## src/rtl/score_bcd_conv_if.sv

```systemverilog
// Bundle between the game score source and the BCD converter feeding the 7-segment driver.
// Handshake: no backpressure. done is a one-cycle strobe on the cycle digits/sat update; busy is
// high while a conversion is in flight; digits/sat hold their value between done strobes.
interface score_bcd_conv_if;
  logic [15:0] in_score;
  logic [15:0] digits;
  logic        busy;
  logic        done;
  logic        sat;

  modport master (
    output in_score,
    input  digits,
    input  busy,
    input  done,
    input  sat
  );

  modport slave (
    input  in_score,
    output digits,
    output busy,
    output done,
    output sat
  );
endinterface

```

## src/rtl/score_bcd_conv.sv

```systemverilog
// Sequential double-dabble binary-to-BCD converter: reconverts whenever the score changes,
// clamps to SAT_VALUE and holds four packed BCD digits stable between conversions.
module score_bcd_conv #(
  parameter int SAT_VALUE = 9999
) (
  input  logic                   clk,
  input  logic                   clr,
  score_bcd_conv_if.slave        bus,
  output logic [1:0]             dbg_state
);

  typedef enum logic [1:0] {
    ST_IDLE  = 2'd0,
    ST_SHIFT = 2'd1,
    ST_DONE  = 2'd2
  } state_t;

  localparam logic [15:0] SAT_V = 16'(SAT_VALUE);

  state_t      state_q, state_d;
  logic [15:0] held_q, held_d;
  logic [15:0] bin_q, bin_d;
  logic [15:0] bcd_q, bcd_d;
  logic [4:0]  cnt_q, cnt_d;
  logic        sat_pend_q, sat_pend_d;
  logic [15:0] digits_q, digits_d;
  logic        busy_q, busy_d;
  logic        done_q, done_d;
  logic        sat_disp_q, sat_disp_d;
  logic [15:0] bcd_adj;

  always_comb begin
    bcd_adj = bcd_q;
    for (int i = 0; i < 4; i++) begin
      if (bcd_q[4*i +: 4] >= 4'd5) begin
        bcd_adj[4*i +: 4] = bcd_q[4*i +: 4] + 4'd3;
      end
    end
  end

  always_comb begin
    state_d    = state_q;
    held_d     = held_q;
    bin_d      = bin_q;
    bcd_d      = bcd_q;
    cnt_d      = cnt_q;
    sat_pend_d = sat_pend_q;
    digits_d   = digits_q;
    busy_d     = busy_q;
    done_d     = 1'b0;
    sat_disp_d = sat_disp_q;

    unique case (state_q)
      ST_IDLE: begin
        // Raw input is compared so that any change, even between two clamped values, reconverts.
        if (bus.in_score != held_q) begin
          held_d     = bus.in_score;
          bin_d      = (bus.in_score > SAT_V) ? SAT_V : bus.in_score;
          sat_pend_d = (bus.in_score > SAT_V);
          bcd_d      = 16'h0000;
          cnt_d      = 5'd0;
          busy_d     = 1'b1;
          state_d    = ST_SHIFT;
        end
      end
      ST_SHIFT: begin
        // Top bit of the adjusted accumulator is always 0 for clamped inputs and is dropped.
        bcd_d = {bcd_adj[14:0], bin_q[15]};
        bin_d = {bin_q[14:0], 1'b0};
        cnt_d = cnt_q + 5'd1;
        if (cnt_q == 5'd15) begin
          state_d = ST_DONE;
        end
      end
      ST_DONE: begin
        digits_d   = bcd_q;
        sat_disp_d = sat_pend_q;
        done_d     = 1'b1;
        busy_d     = 1'b0;
        state_d    = ST_IDLE;
      end
      default: begin
        state_d = ST_IDLE;
      end
    endcase
  end

  always_ff @(posedge clk) begin
    if (clr) begin
      state_q    <= ST_IDLE;
      held_q     <= 16'h0000;
      bin_q      <= 16'h0000;
      bcd_q      <= 16'h0000;
      cnt_q      <= 5'd0;
      sat_pend_q <= 1'b0;
      digits_q   <= 16'h0000;
      busy_q     <= 1'b0;
      done_q     <= 1'b0;
      sat_disp_q <= 1'b0;
    end else begin
      state_q    <= state_d;
      held_q     <= held_d;
      bin_q      <= bin_d;
      bcd_q      <= bcd_d;
      cnt_q      <= cnt_d;
      sat_pend_q <= sat_pend_d;
      digits_q   <= digits_d;
      busy_q     <= busy_d;
      done_q     <= done_d;
      sat_disp_q <= sat_disp_d;
    end
  end

  assign bus.digits = digits_q;
  assign bus.busy   = busy_q;
  assign bus.done   = done_q;
  assign bus.sat    = sat_disp_q;
  assign dbg_state  = state_q;

endmodule

```

## src/flat_wrapper.sv

```systemverilog
// flat-port wrapper written by rule: the top's interface ports become plain ports
module score_bcd_conv_flat 
#(
  parameter int SAT_VALUE = 9999
)
  (clk, clr, dbg_state, bus_in_score, bus_digits, bus_busy, bus_done, bus_sat);
  score_bcd_conv_if bus_i ();
  input  logic clk;
  input  logic clr;
  output logic [1:0] dbg_state;
  input wire logic [$bits(bus_i.in_score)-1:0] bus_in_score;
  output wire logic [$bits(bus_i.digits)-1:0] bus_digits;
  output wire logic [$bits(bus_i.busy)-1:0] bus_busy;
  output wire logic [$bits(bus_i.done)-1:0] bus_done;
  output wire logic [$bits(bus_i.sat)-1:0] bus_sat;
  assign bus_i.in_score = bus_in_score;
  assign bus_digits = bus_i.digits;
  assign bus_busy = bus_i.busy;
  assign bus_done = bus_i.done;
  assign bus_sat = bus_i.sat;
  score_bcd_conv #(.SAT_VALUE(SAT_VALUE)) u_core (.clk(clk), .clr(clr), .bus(bus_i), .dbg_state(dbg_state));
endmodule
```

## config.mk

```make
export PLATFORM = asap7
export DESIGN_NAME = score_bcd_conv_flat
export DESIGN_NICKNAME = d
export VERILOG_FILES = /design/src/rtl/score_bcd_conv_if.sv /design/src/rtl/score_bcd_conv.sv /design/src/flat_wrapper.sv
export SDC_FILE = /design/constraint.sdc
export NUM_CORES = 1
export LEC_CHECK = 0
export BUFFER_PORTS_ARGS = -buffer_cell BUFx4_ASAP7_75t_R
export CORE_ASPECT_RATIO = 0.5
export CORE_MARGIN = 1.5
export CORE_UTILIZATION = 40
export CORNER = BC
export CTS_CLUSTER_SIZE = 30
export DETAILED_ROUTE_END_ITERATION = 8
export PLACE_DENSITY = 0.65
export SYNTH_ARGS = -nofsm -noshare
export SYNTH_HDL_FRONTEND = slang
export SYNTH_SLANG_ARGS = --single-unit
```

## constraint.sdc

```tcl
# times in ps, capacitances in fF
create_clock -name clk -period 206 [get_ports clk]
set_input_delay 41.2 -clock clk [delete_from_list [all_inputs] [get_ports clk]]
set_output_delay 41.2 -clock clk [all_outputs]
set_load 5 [all_outputs]
```

## Word level (Yosys, flattened, before mapping)

Cells that the tools add are included.

- Register bits after elaboration: 75
- Input port bits: 18
- Output and inout bits: 21
- Word-level logic and storage cells: 50

- $add $sub $neg: 5
- $lt $le $gt $ge: 5
- Equal/unequal tests: 6
- Muxes and demuxes: 17
- Reduce and logical (&&, ||, !) cells: 7

Operators with widths:

| cell | count |
|---|---|
| case mux 16 bit (2 select lines) | 2 |
| two-way mux 16 bit | 3 |
| >= comparator 4 x 3 -> 1 bit (second input constant) | 4 |
| greater-than comparator 16 x 14 -> 1 bit (second input constant) | 1 |
| inequality test 16 bit | 1 |
| adder 4 x 2 -> 4 bit (second input constant) | 3 |
| two-way mux 4 bit | 3 |
| case mux 5 bit (2 select lines) | 1 |
| AND reduction 2 bit | 4 |
| adder 5 x 1 -> 5 bit (second input constant) | 1 |
| == test 5 x 4 -> 1 bit (second input constant) | 1 |
| two-way mux 5 bit | 1 |
| two-way mux 2 bit | 2 |
| inequality test 2 x 1 -> 1 bit (second input constant) | 2 |
| case mux 2 bit (2 select lines) | 1 |
| nonzero test 2 bit | 2 |
| adder 3 x 2 -> 3 bit (second input constant) | 1 |
| two-way mux 3 bit | 1 |
| == test 2 x 1 -> 1 bit (second input constant) | 1 |
| == test 2 bit (second input constant) | 1 |
| logical NOT 2 bit | 1 |
| two-way mux 1 bit | 2 |
| case mux 1 bit (2 select lines) | 1 |

## Logic depth before layout (Yosys ltp)

Gate-level depths: netlist (run 1).

- Word-level depth: 4
- Gate-level depth with buffers: 8
- Gate-level depth less buffers: 6

## Least setup slack after synthesis (run 1)

Ideal clock, no wire load.

- Kind: register to register
- Start: register u_core.held_q[11]
- End: register u_core.held_q[10]
- Library setup time: 10.1 ps
- Arrival: 193.6 ps
- Data required time: 195.9 ps
- Setup slack: 2.3 ps
- Stages on the path, launching flop included: 9
- Buffers on the path: 2
- Clock period less this slack: 203.7 ps
- Cell sequence: DFFHQNx1 XOR2x2 AND4x1 AND5x2 AO21x1 BUFx6f BUFx12f NAND2x1 OA211x2

- Longest elaborated chain between the ends: 2

Ends and longest elaborated chain:

| element | RTL line | text |
|---|---|---|
| from (decl) | score_bcd_conv.sv:21 | `logic [15:0] held_q, held_d;` |
| from (signal assigned) | score_bcd_conv.sv:102 | `held_q <= held_d;` |
| inequality test 16 bit | score_bcd_conv.sv:56 | `if (bus.in_score != held_q) begin` |
| AND reduction 2 bit (no source line) | - |  |

Every way passes these cells.
A chain may end at the register's enable or synchronous reset.

## Worst setup path in the final report (run 1)

- Start: register u_core.held_q[5]
- End: register u_core.held_q[3]

Same word-level chain as after synthesis.

==> results of run 1 <==
## final cells by class
class	instances	area [um2]	share of cell area, %
flip-flops and latches	75	21.9	34.5
repair buffers	82	8.06	12.7
clock buffers	13	2.14	3.38
multi-input cells	246	26.8	42.3
well taps	58	1.69	2.67
clock inverters	3	0.248	0.391
inverters	59	2.58	4.07
## layout by cell type, fill, tap and decap left out, types with 2 or more instances in the layout
cell type and n:
AOI21x1 11, OR4x1 2, OR5x1 2, NOR2x1 11
BUFx3 37, OA211x2 44, BUFx6f 3, BUFx24 2
AO221x1 7, AO21x1 30, OAI22x1 4, AND4x1 5
AO32x1 11, AND2x2 9, AND3x1 11, XOR2x2 16
XNOR2x2 3, OA21x2 8, BUFx4 47, DFFHQNx1 75
BUFx4f 3, AND5x2 2, INVx3 2, INVx1 59
AO31x2 2, NAND2x1 44, OR3x1 12, OAI21x1 8
## stage by stage
| stage | instance area [um2] | utilization, % | hold slack (ps) | setup slack (ps) |
|---|---|---|---|---|
| after floorplan | 53.4 | - | 42.5 | 2.28 |
| after global placement | 60.2 | 47.2 | 43.9 | -18.4 |
| after detailed placement | 60.2 | 47.2 | 44.5 | -20.5 |
| after CTS | 63.0 | 49.3 | 6.20 | 0.653 |
| after global routing | 63.4 | 49.6 | 5.20 | -1.37 |
| final | 63.4 | 49.6 | 7.53 | 1.71 |
## sequential cells by signal (all words and copies together), names as in the netlist
signal             count
u_core.bcd_q          16
u_core.bin_q          16
u_core.bus.digits     16
u_core.held_q         16
u_core.cnt_q           5
u_core.dbg_state       2
u_core.bus.busy        1
u_core.bus.done        1
u_core.bus.sat         1
u_core.sat_pend_q      1
## metal layers
layer / global-route usage, % / routed length, um / vias to the layer above / share of wire (%)
M6: 0 / 0 / 0 / 0
M2: 15.1 / 465 / 1982 / 46
M4: 2.41 / 108 / 23 / 11
M3: 9.25 / 409 / 175 / 41
M5: 1.49 / 23 / 0 / 2.3
M1: - / - / 1534 / -
M7: 0 / 0 / - / 0
## power breakdown
part	internal [W]	switching [W]
Combinational	0.0000886	0.0000736
Sequential	0.000567	0.0000135
Clock	0.000286	0.000209
## cell usage after synthesis, drive strengths merged
library cell / number / share of area [%]
NAND2: 45 / 7.5
OR3: 12 / 2.0
DFFHQN: 75 / 41
AND4: 5 / 0.96
INV: 59 / 4.8
XOR2: 16 / 4.8
AND5: 3 / 1.3
BUF: 28 / 4.5
OAI22: 4 / 1.1
XNOR2: 3 / 0.90
OA211: 44 / 9.6
AO221: 7 / 1.9
AO21: 31 / 5.1
NOR2: 11 / 1.8
OR2: 1 / 0.16
AO31: 1 / 0.44
OAI21: 8 / 1.7
AO32: 11 / 2.4
OR4: 2 / 0.38
AND2: 9 / 1.5
AOI21: 11 / 2.4
AND3: 11 / 1.8
OA21: 8 / 1.5
OR5: 2 / 0.44
## timing repair
| item | in CTS | in global routing |
|---|---|---|
| cloned | 2 | 1 |
| pin swaps | 1 | 11 |
| setup endpoints to repair | 8 | 23 |
| setup buffers | 1 | 1 |
| gates resized for setup | 0 | 6 |
## critical path, stage by stage (launching register included)
cell	delay (ps)
DFFHQNx1	44
XOR2x2	27
AND4x1	24
AND5x2	28
AO21x2	23
BUFx10	20
NAND2x1	7
OA211x2	25
## logic make-up after synthesis
group,after synthesis
compound gates,125
flops,75
simple gates,101
buf+inv,87
xor+xnor,19
## path summary, 6_finish.rpt
| path | slack [ps] | endpoint | from | depth (start not counted) |
|---|---|---|---|---|
| worst max-delay path | 2 | u_core.held_q[3] | u_core.held_q[5] | 7 |
| worst min-delay path | 8 | u_core.bcd_q[11] | clr | 2 |
| worst max register to register | 2 | u_core.held_q[3] | u_core.held_q[5] | 7 |
| worst min register to register | 43 | u_core.dbg_state[1] | u_core.cnt_q[4] | 1 |
==> key figures, run 1 <==
Critical path
  – CP max FO: 13
  – Critical path class: reg -> reg
  – Crit path DAT: 251 ps
  – Startpoint types: flip-flop
  – Critical Path RT: roughly 250 ps
  – CP Capture Type: flip-flop

STA
  – # setup viols final: 0
  – Slew Limit Headroom: 83.0%
  – Max Slew Vio Count: 0
  – Fin crit share: ~100%
  – Fin crit period: ~200 ps
  – Setup TNS: 0 ps
  – Worst Tran Pin Value: 54.5 ps
  – Max Clock Skew: 3.62 ps
  – Max Fclk: around 4900 MHz
  – Fin. Hold Viols: 0
  – Unrepaired setup endpoints after global routing: yes

Die
  – Die height: 11.2 um
  – Starting Density: about two fifths
  – Number of I/O pins: 39
  – CORE AREA: 128 um2
  – Site Rows: 29
  – Die width: 19.3 um
  – Die Area: 216 um2

Detailed routing
  – Pre-antenna DRT Iters: 4
  – DRT iter0 DRCs: 82
  – DRT Wirelength: 1010 um
  – Post-route DRC: 0
  – Per-cell routed wire length: between 1.5 and 2 um
  – ANT nets after route: 0
  – Via/cell ratio: ~6.9
  – Via count: 3714

Logic synthesis
  – XOR/XNOR Fraction of Synth Area: 5.71%
  – Post-Synthesis Cells: 407
  – Yosys reg bits: 75
  – Area share of fa/ha/maj cells after synthesis: 0%
  – Synth Cell Area: between 50 and 60 um2
  – Post-Syn Area per Cell: around 0.13 um2
  – Syn Nets: 425
  – Compound-Gate Fraction of Synth Area: around a quarter
  – Area share of and/or/nand/nor cells after synthesis: 17.8%
  – Largest family of logic cells by synthesized area: compound AO/OA/AOI/OAI gates
  – Synth cell types: 29
  – Register area share after synthesis: 41.0%
  – Synthesis Warnings: 1

Clock tree
  – Total clock buffers created by CTS: 9
  – Max Buffers Root-to-Sink: 2
  – Skew-Pair Late Insertion Delay: 48 ps
  – Post-CTS Hold Buffers: 0
  – H-tree depth: 3
  – Clock sink count: 75
  – Worst-path clk slew: between 15 and 20 ps
  – CTS tree: built
  – Clk root buf: BUFx4

Finish
  – Fillers: 636
  – Share of cells above drive strength 1: 38.7%
  – Area Growth Syn to Fin: 18.8%
  – Layout Cells excl Fill: approximately 540
  – Final net count: 491
  – Antenna diode count: 0

Placed design
  – Placer Congestion: 0.561
  – IO buf count: 38
  – Post-DP HPWL: 729 um
  – Placed Cells: 515

Global route
  – Vias in the first global route: between 3000 and 4000
  – First-pass GRT wire length: around 1600 um
  – GRT overflow: 0
  – Largest net degree at the start of global routing: 29
  – GRT Util Overall: 5.76%

Worst hold path
  – Min-delay worst type: in -> reg

Run
  – Max-Cap Viols: 0

Pwr
  – LEAKAGE: 43.1 nW
  – Pwr/cell area: between 15000 and 20000 mW/mm2
  – VDD IR-drop max: approximately 5400 uV
  – Final Power: 0.00124 W

Status
  – Status: complete, no violations
(Power assumes the default switching activity.)
==> inputs of run 2 (changes only) <==
--- a/config.mk
+++ b/config.mk
@@ -6,13 +6,15 @@
 export NUM_CORES = 1
 export LEC_CHECK = 0
 export BUFFER_PORTS_ARGS = -buffer_cell BUFx4_ASAP7_75t_R
+export CELL_PAD_IN_SITES_DETAIL_PLACEMENT = 1
+export CELL_PAD_IN_SITES_GLOBAL_PLACEMENT = 1
 export CORE_ASPECT_RATIO = 0.5
 export CORE_MARGIN = 1.5
 export CORE_UTILIZATION = 40
 export CORNER = BC
 export CTS_CLUSTER_SIZE = 30
 export DETAILED_ROUTE_END_ITERATION = 8
-export PLACE_DENSITY = 0.65
+export PLACE_DENSITY = 0.77
 export SYNTH_ARGS = -nofsm -noshare
 export SYNTH_HDL_FRONTEND = slang
 export SYNTH_SLANG_ARGS = --single-unit
==> run 2 against run 1 <==
  * The run now ends with setup timing unresolved
  * First-iteration DRC count increased by 38%
  * Largest cell class unchanged
  * Sequential power about the same
  * Power decreased by 6.8%
  * Largest power group unchanged
  * Die area unchanged
  * Highest routed layer unchanged
  * Global-route usage increased by 0.53 points
  * Cell area decreased by 0.41%
  * Register-to-register slack got worse by 3 ps
  * Routed wire length increased by 13%
  * Maximum frequency decreased by 1.2%
  * Critical path type unchanged
  * Worst hold slack improved by 12 ps
  * Clock power decreased by 18%
==> key figures, run 2 (same netlist as run 1, synthesis figures left out) <==
Finish
  – Register area: 21.9 um2 (about the same)
  – Share of cells above drive strength 1: 39.4% (+0.67 points)
  – Final Cell Area: 63.1 um2 (-0.41%)
  – Antenna diode count: 0 (unchanged)
  – Commonest non-fill, non-tap cell in the layout: DFFHQNx1
  – Most frequent cells in the layout: 74 x DFFHQNx1, 58 x INVx1, 47 x BUFx4
  – Fillers: 853 (+34%)
  – Area Growth Syn to Fin: 18.3%
  – Layout Cells excl Fill: 538 (+0.37%)
  – Final net count: 493 (+0.41%)
  – Area occupied by multi-input gates: 26.8 um2 (+0.22%)

Critical path
  – CP max stage cell: DFFHQNx1
  – CP top delay family: simple AND/OR/NAND/NOR gates
  – Worst reg2reg path startpoint: u_core.held_q[6]
  – Crit Reg-Reg Endpoint: u_core.held_q[10]
  – Reg2Reg Depth: 7 (unchanged)
  – Number of cells on the critical path: 7 (unchanged)
  – Crit path DAT: 254 ps (+4 ps)
  – Startpoint types: flip-flop
  – Delay of the slowest cell on the worst path: 44 ps (about the same)
  – Critical Path RT: 254 ps (about the same)
  – Crit-path cells: XOR2x2 -> AND4x1 -> AND5x2 -> AO21x2 -> BUFx3 -> NAND2x1 -> OA211x2
  – CP Capture Type: flip-flop
  – R2R setup slack: -0.8 ps (-3 ps)
  – Critical path class: reg -> reg
  – Worst path buffer plus inverter count: 1 (unchanged)
  – CP max FO: 6 (-7)

STA
  – Max Slew Vio Count: 0 (unchanged)
  – Fin worst setup slack: -0.818 ps (-2.53 ps)
  – Fin crit period: 207 ps (+2.53 ps)
  – Slew Limit Headroom: 70.2% (-13 points)
  – # setup viols final: 4 (+4)
  – Fin. Hold Viols: 0 (unchanged)
  – Hold Slack: 19.4 ps (+11.8 ps)
  – Max Fclk: 4840 MHz (-1.2%)
  – Worst Tran Pin Value: 95.5 ps (+41.0 ps)
  – Unrepaired setup endpoints after global routing: yes
  – Fin crit share: 100% (+1.2 points)
  – Max Clock Skew: 3.86 ps (+0.245 ps)

Pwr
  – Final Power: 0.00115 W (-6.8%)
  – LEAKAGE: 42.9 nW (-0.34%)
  – Pwr/cell area: 18300 mW/mm2 (-6.4%)
  – VDD IR-drop max: 4350 uV (-19%)

Placed design
  – Placed cell area: 60.0 um2 (-0.39%)
  – Placer Congestion: 0.571 (+1.8%)
  – Post-DP HPWL: 794 um (+8.9%)
  – Placed Cells: 513 (-0.39%)
  – IO buf count: 38 (unchanged)

Die
  – Die Area: 216 um2 (unchanged)
  – Site Rows: 29 (unchanged)
  – Die width: 19.3 um (unchanged)
  – Die height: 11.2 um (unchanged)
  – Number of I/O pins: 39 (unchanged)
  – CORE AREA: 128 um2 (unchanged)
  – Starting Density: 41.8% (unchanged)

Detailed routing
  – DRT Wirelength: 1140 um (+13%)
  – Via count: 3911 (+5.3%)
  – Pre-antenna DRT Iters: 3 (-1)
  – M2 Wirelength: 504 um (+8.4%)
  – Detail Route M4 WL: 92 um (-15%)
  – ANT nets after route: 0 (unchanged)
  – Routed M3 length: 522 um (+28%)
  – DRT iter0 DRCs: 113 (+38%)
  – Post-route DRC: 0 (unchanged)
  – Per-cell routed wire length: 2.12 um (+13%)
  – Via/cell ratio: 7.27 (+4.9%)

Clock tree
  – Max Buffers Root-to-Sink: 2 (unchanged)
  – Clock sink count: 75 (unchanged)
  – Clk root buf: BUFx4
  – Post-CTS Hold Buffers: 0 (unchanged)
  – Total clock buffers created by CTS: 9 (unchanged)
  – CTS tree: built
  – H-tree depth: 3 (unchanged)
  – Skew-Pair Late Insertion Delay: 48 ps (about the same)
  – Worst-path clk slew: 20 ps (about the same)

Status
  – Failing checks: setup timing
  – Status: finished, violations left

Global route
  – Vias in the first global route: 3598 (+9.0%)
  – First-pass GRT wire length: 1750 um (+9.2%)
  – Largest net degree at the start of global routing: 56 (+93%)
  – Busiest layer in global routing: M2
  – Grt M3 use: 11.7% (+2.4 points)
  – GRT overflow: 0 (unchanged)
  – M4 usage: 2.34% (-0.073 points)
  – Global-route M2 utilization: 15.1% (-0.086 points)
  – GRT Util Overall: 6.30% (+0.53 points)

Run
  – Max-Cap Viols: 0 (unchanged)

Worst hold path
  – Hold Crit Start: bus_in_score[10]
  – Min-delay worst type: in -> reg
  – Hold Path End: u_core.held_q[10]
  – Cell depth of the worst min-delay path: 2 (unchanged)
==> run 2: changes by cell type in the layout (fill, tap and decap cells not counted), sizes merged <==
cell  before  now
BUF       95   98
INV       62   61
==> run 2: layer usage <==
| metal | vias to the layer above | part of all wire [%] |
|---|---|---|
| M7 | - | 0 |
| M6 | 0 | 0 |
| M5 | 0 | 1.8 |
| M4 | 22 | 8.1 |
| M3 | 177 | 46 |
| M2 | 2174 | 44 |
| M1 | 1538 | - |
==> run 2: worst register-to-register path, stage by stage, from the launching register on <==
cell and delay [ps]:
DFFHQNx1 44, XOR2x2 27, AND4x1 24, AND5x2 29, AO21x2 27, BUFx3 23, NAND2x1 9, OA211x2 25
==> run 2: where the power goes <==
group          total [W]  internal, W  switching [W]
combinational   0.000166    0.0000894      0.0000768
clock           0.000407     0.000205       0.000202
sequential      0.000581     0.000567      0.0000138
total            0.00115     0.000862       0.000292
==> run 2: worst max-delay path by stage <==
stage / startpoint / endpoint / slack, ps
after detailed placement: bus_in_score[11] / u_core.bin_q[4] / -20
after CTS: u_core.held_q[6] / u_core.bcd_q[3] / 0.6
after global routing: u_core.held_q[6] / u_core.held_q[4] / -5
after floorplan: u_core.held_q[11] / u_core.held_q[10] / 2
after global placement: bus_in_score[11] / u_core.held_q[11] / -17
final: u_core.held_q[6] / u_core.held_q[10] / -0.8
==> run 2: layout make-up <==
class | count | area share (%)
well taps | 58 | 2.68
repair buffers | 84 | 13.1
clock inverters | 2 | 0.277
clock buffers | 14 | 2.68
flip-flops and latches | 75 | 34.7
inverters | 59 | 4.11
multi-input cells | 246 | 42.5
==> run 2: repair_timing <==
| action | 4_1_cts | 5_1_grt |
|---|---|---|
| setup buffers | 2 | 3 |
| resized for setup | 4 | 10 |
| endpoints found under the hold margin | 0 | 0 |
| pin swaps | 6 | 13 |
| cloned | 0 | 4 |
| setup endpoints to repair | 14 | 38 |
==> run 2: per-stage QoR <==
stage | setup slack, ps | setup TNS (ps) | utilization, %
3_3_place_gp | -17.5 | -645 | 47.0
3_5_place_dp | -20.4 | -730 | 47.0
2_1_floorplan | 2.28 | 0 | -
4_1_cts | 0.628 | 0 | 48.7
5_1_grt | -4.68 | -83.0 | 49.4
6_report | -0.818 | -1.91 | 49.4
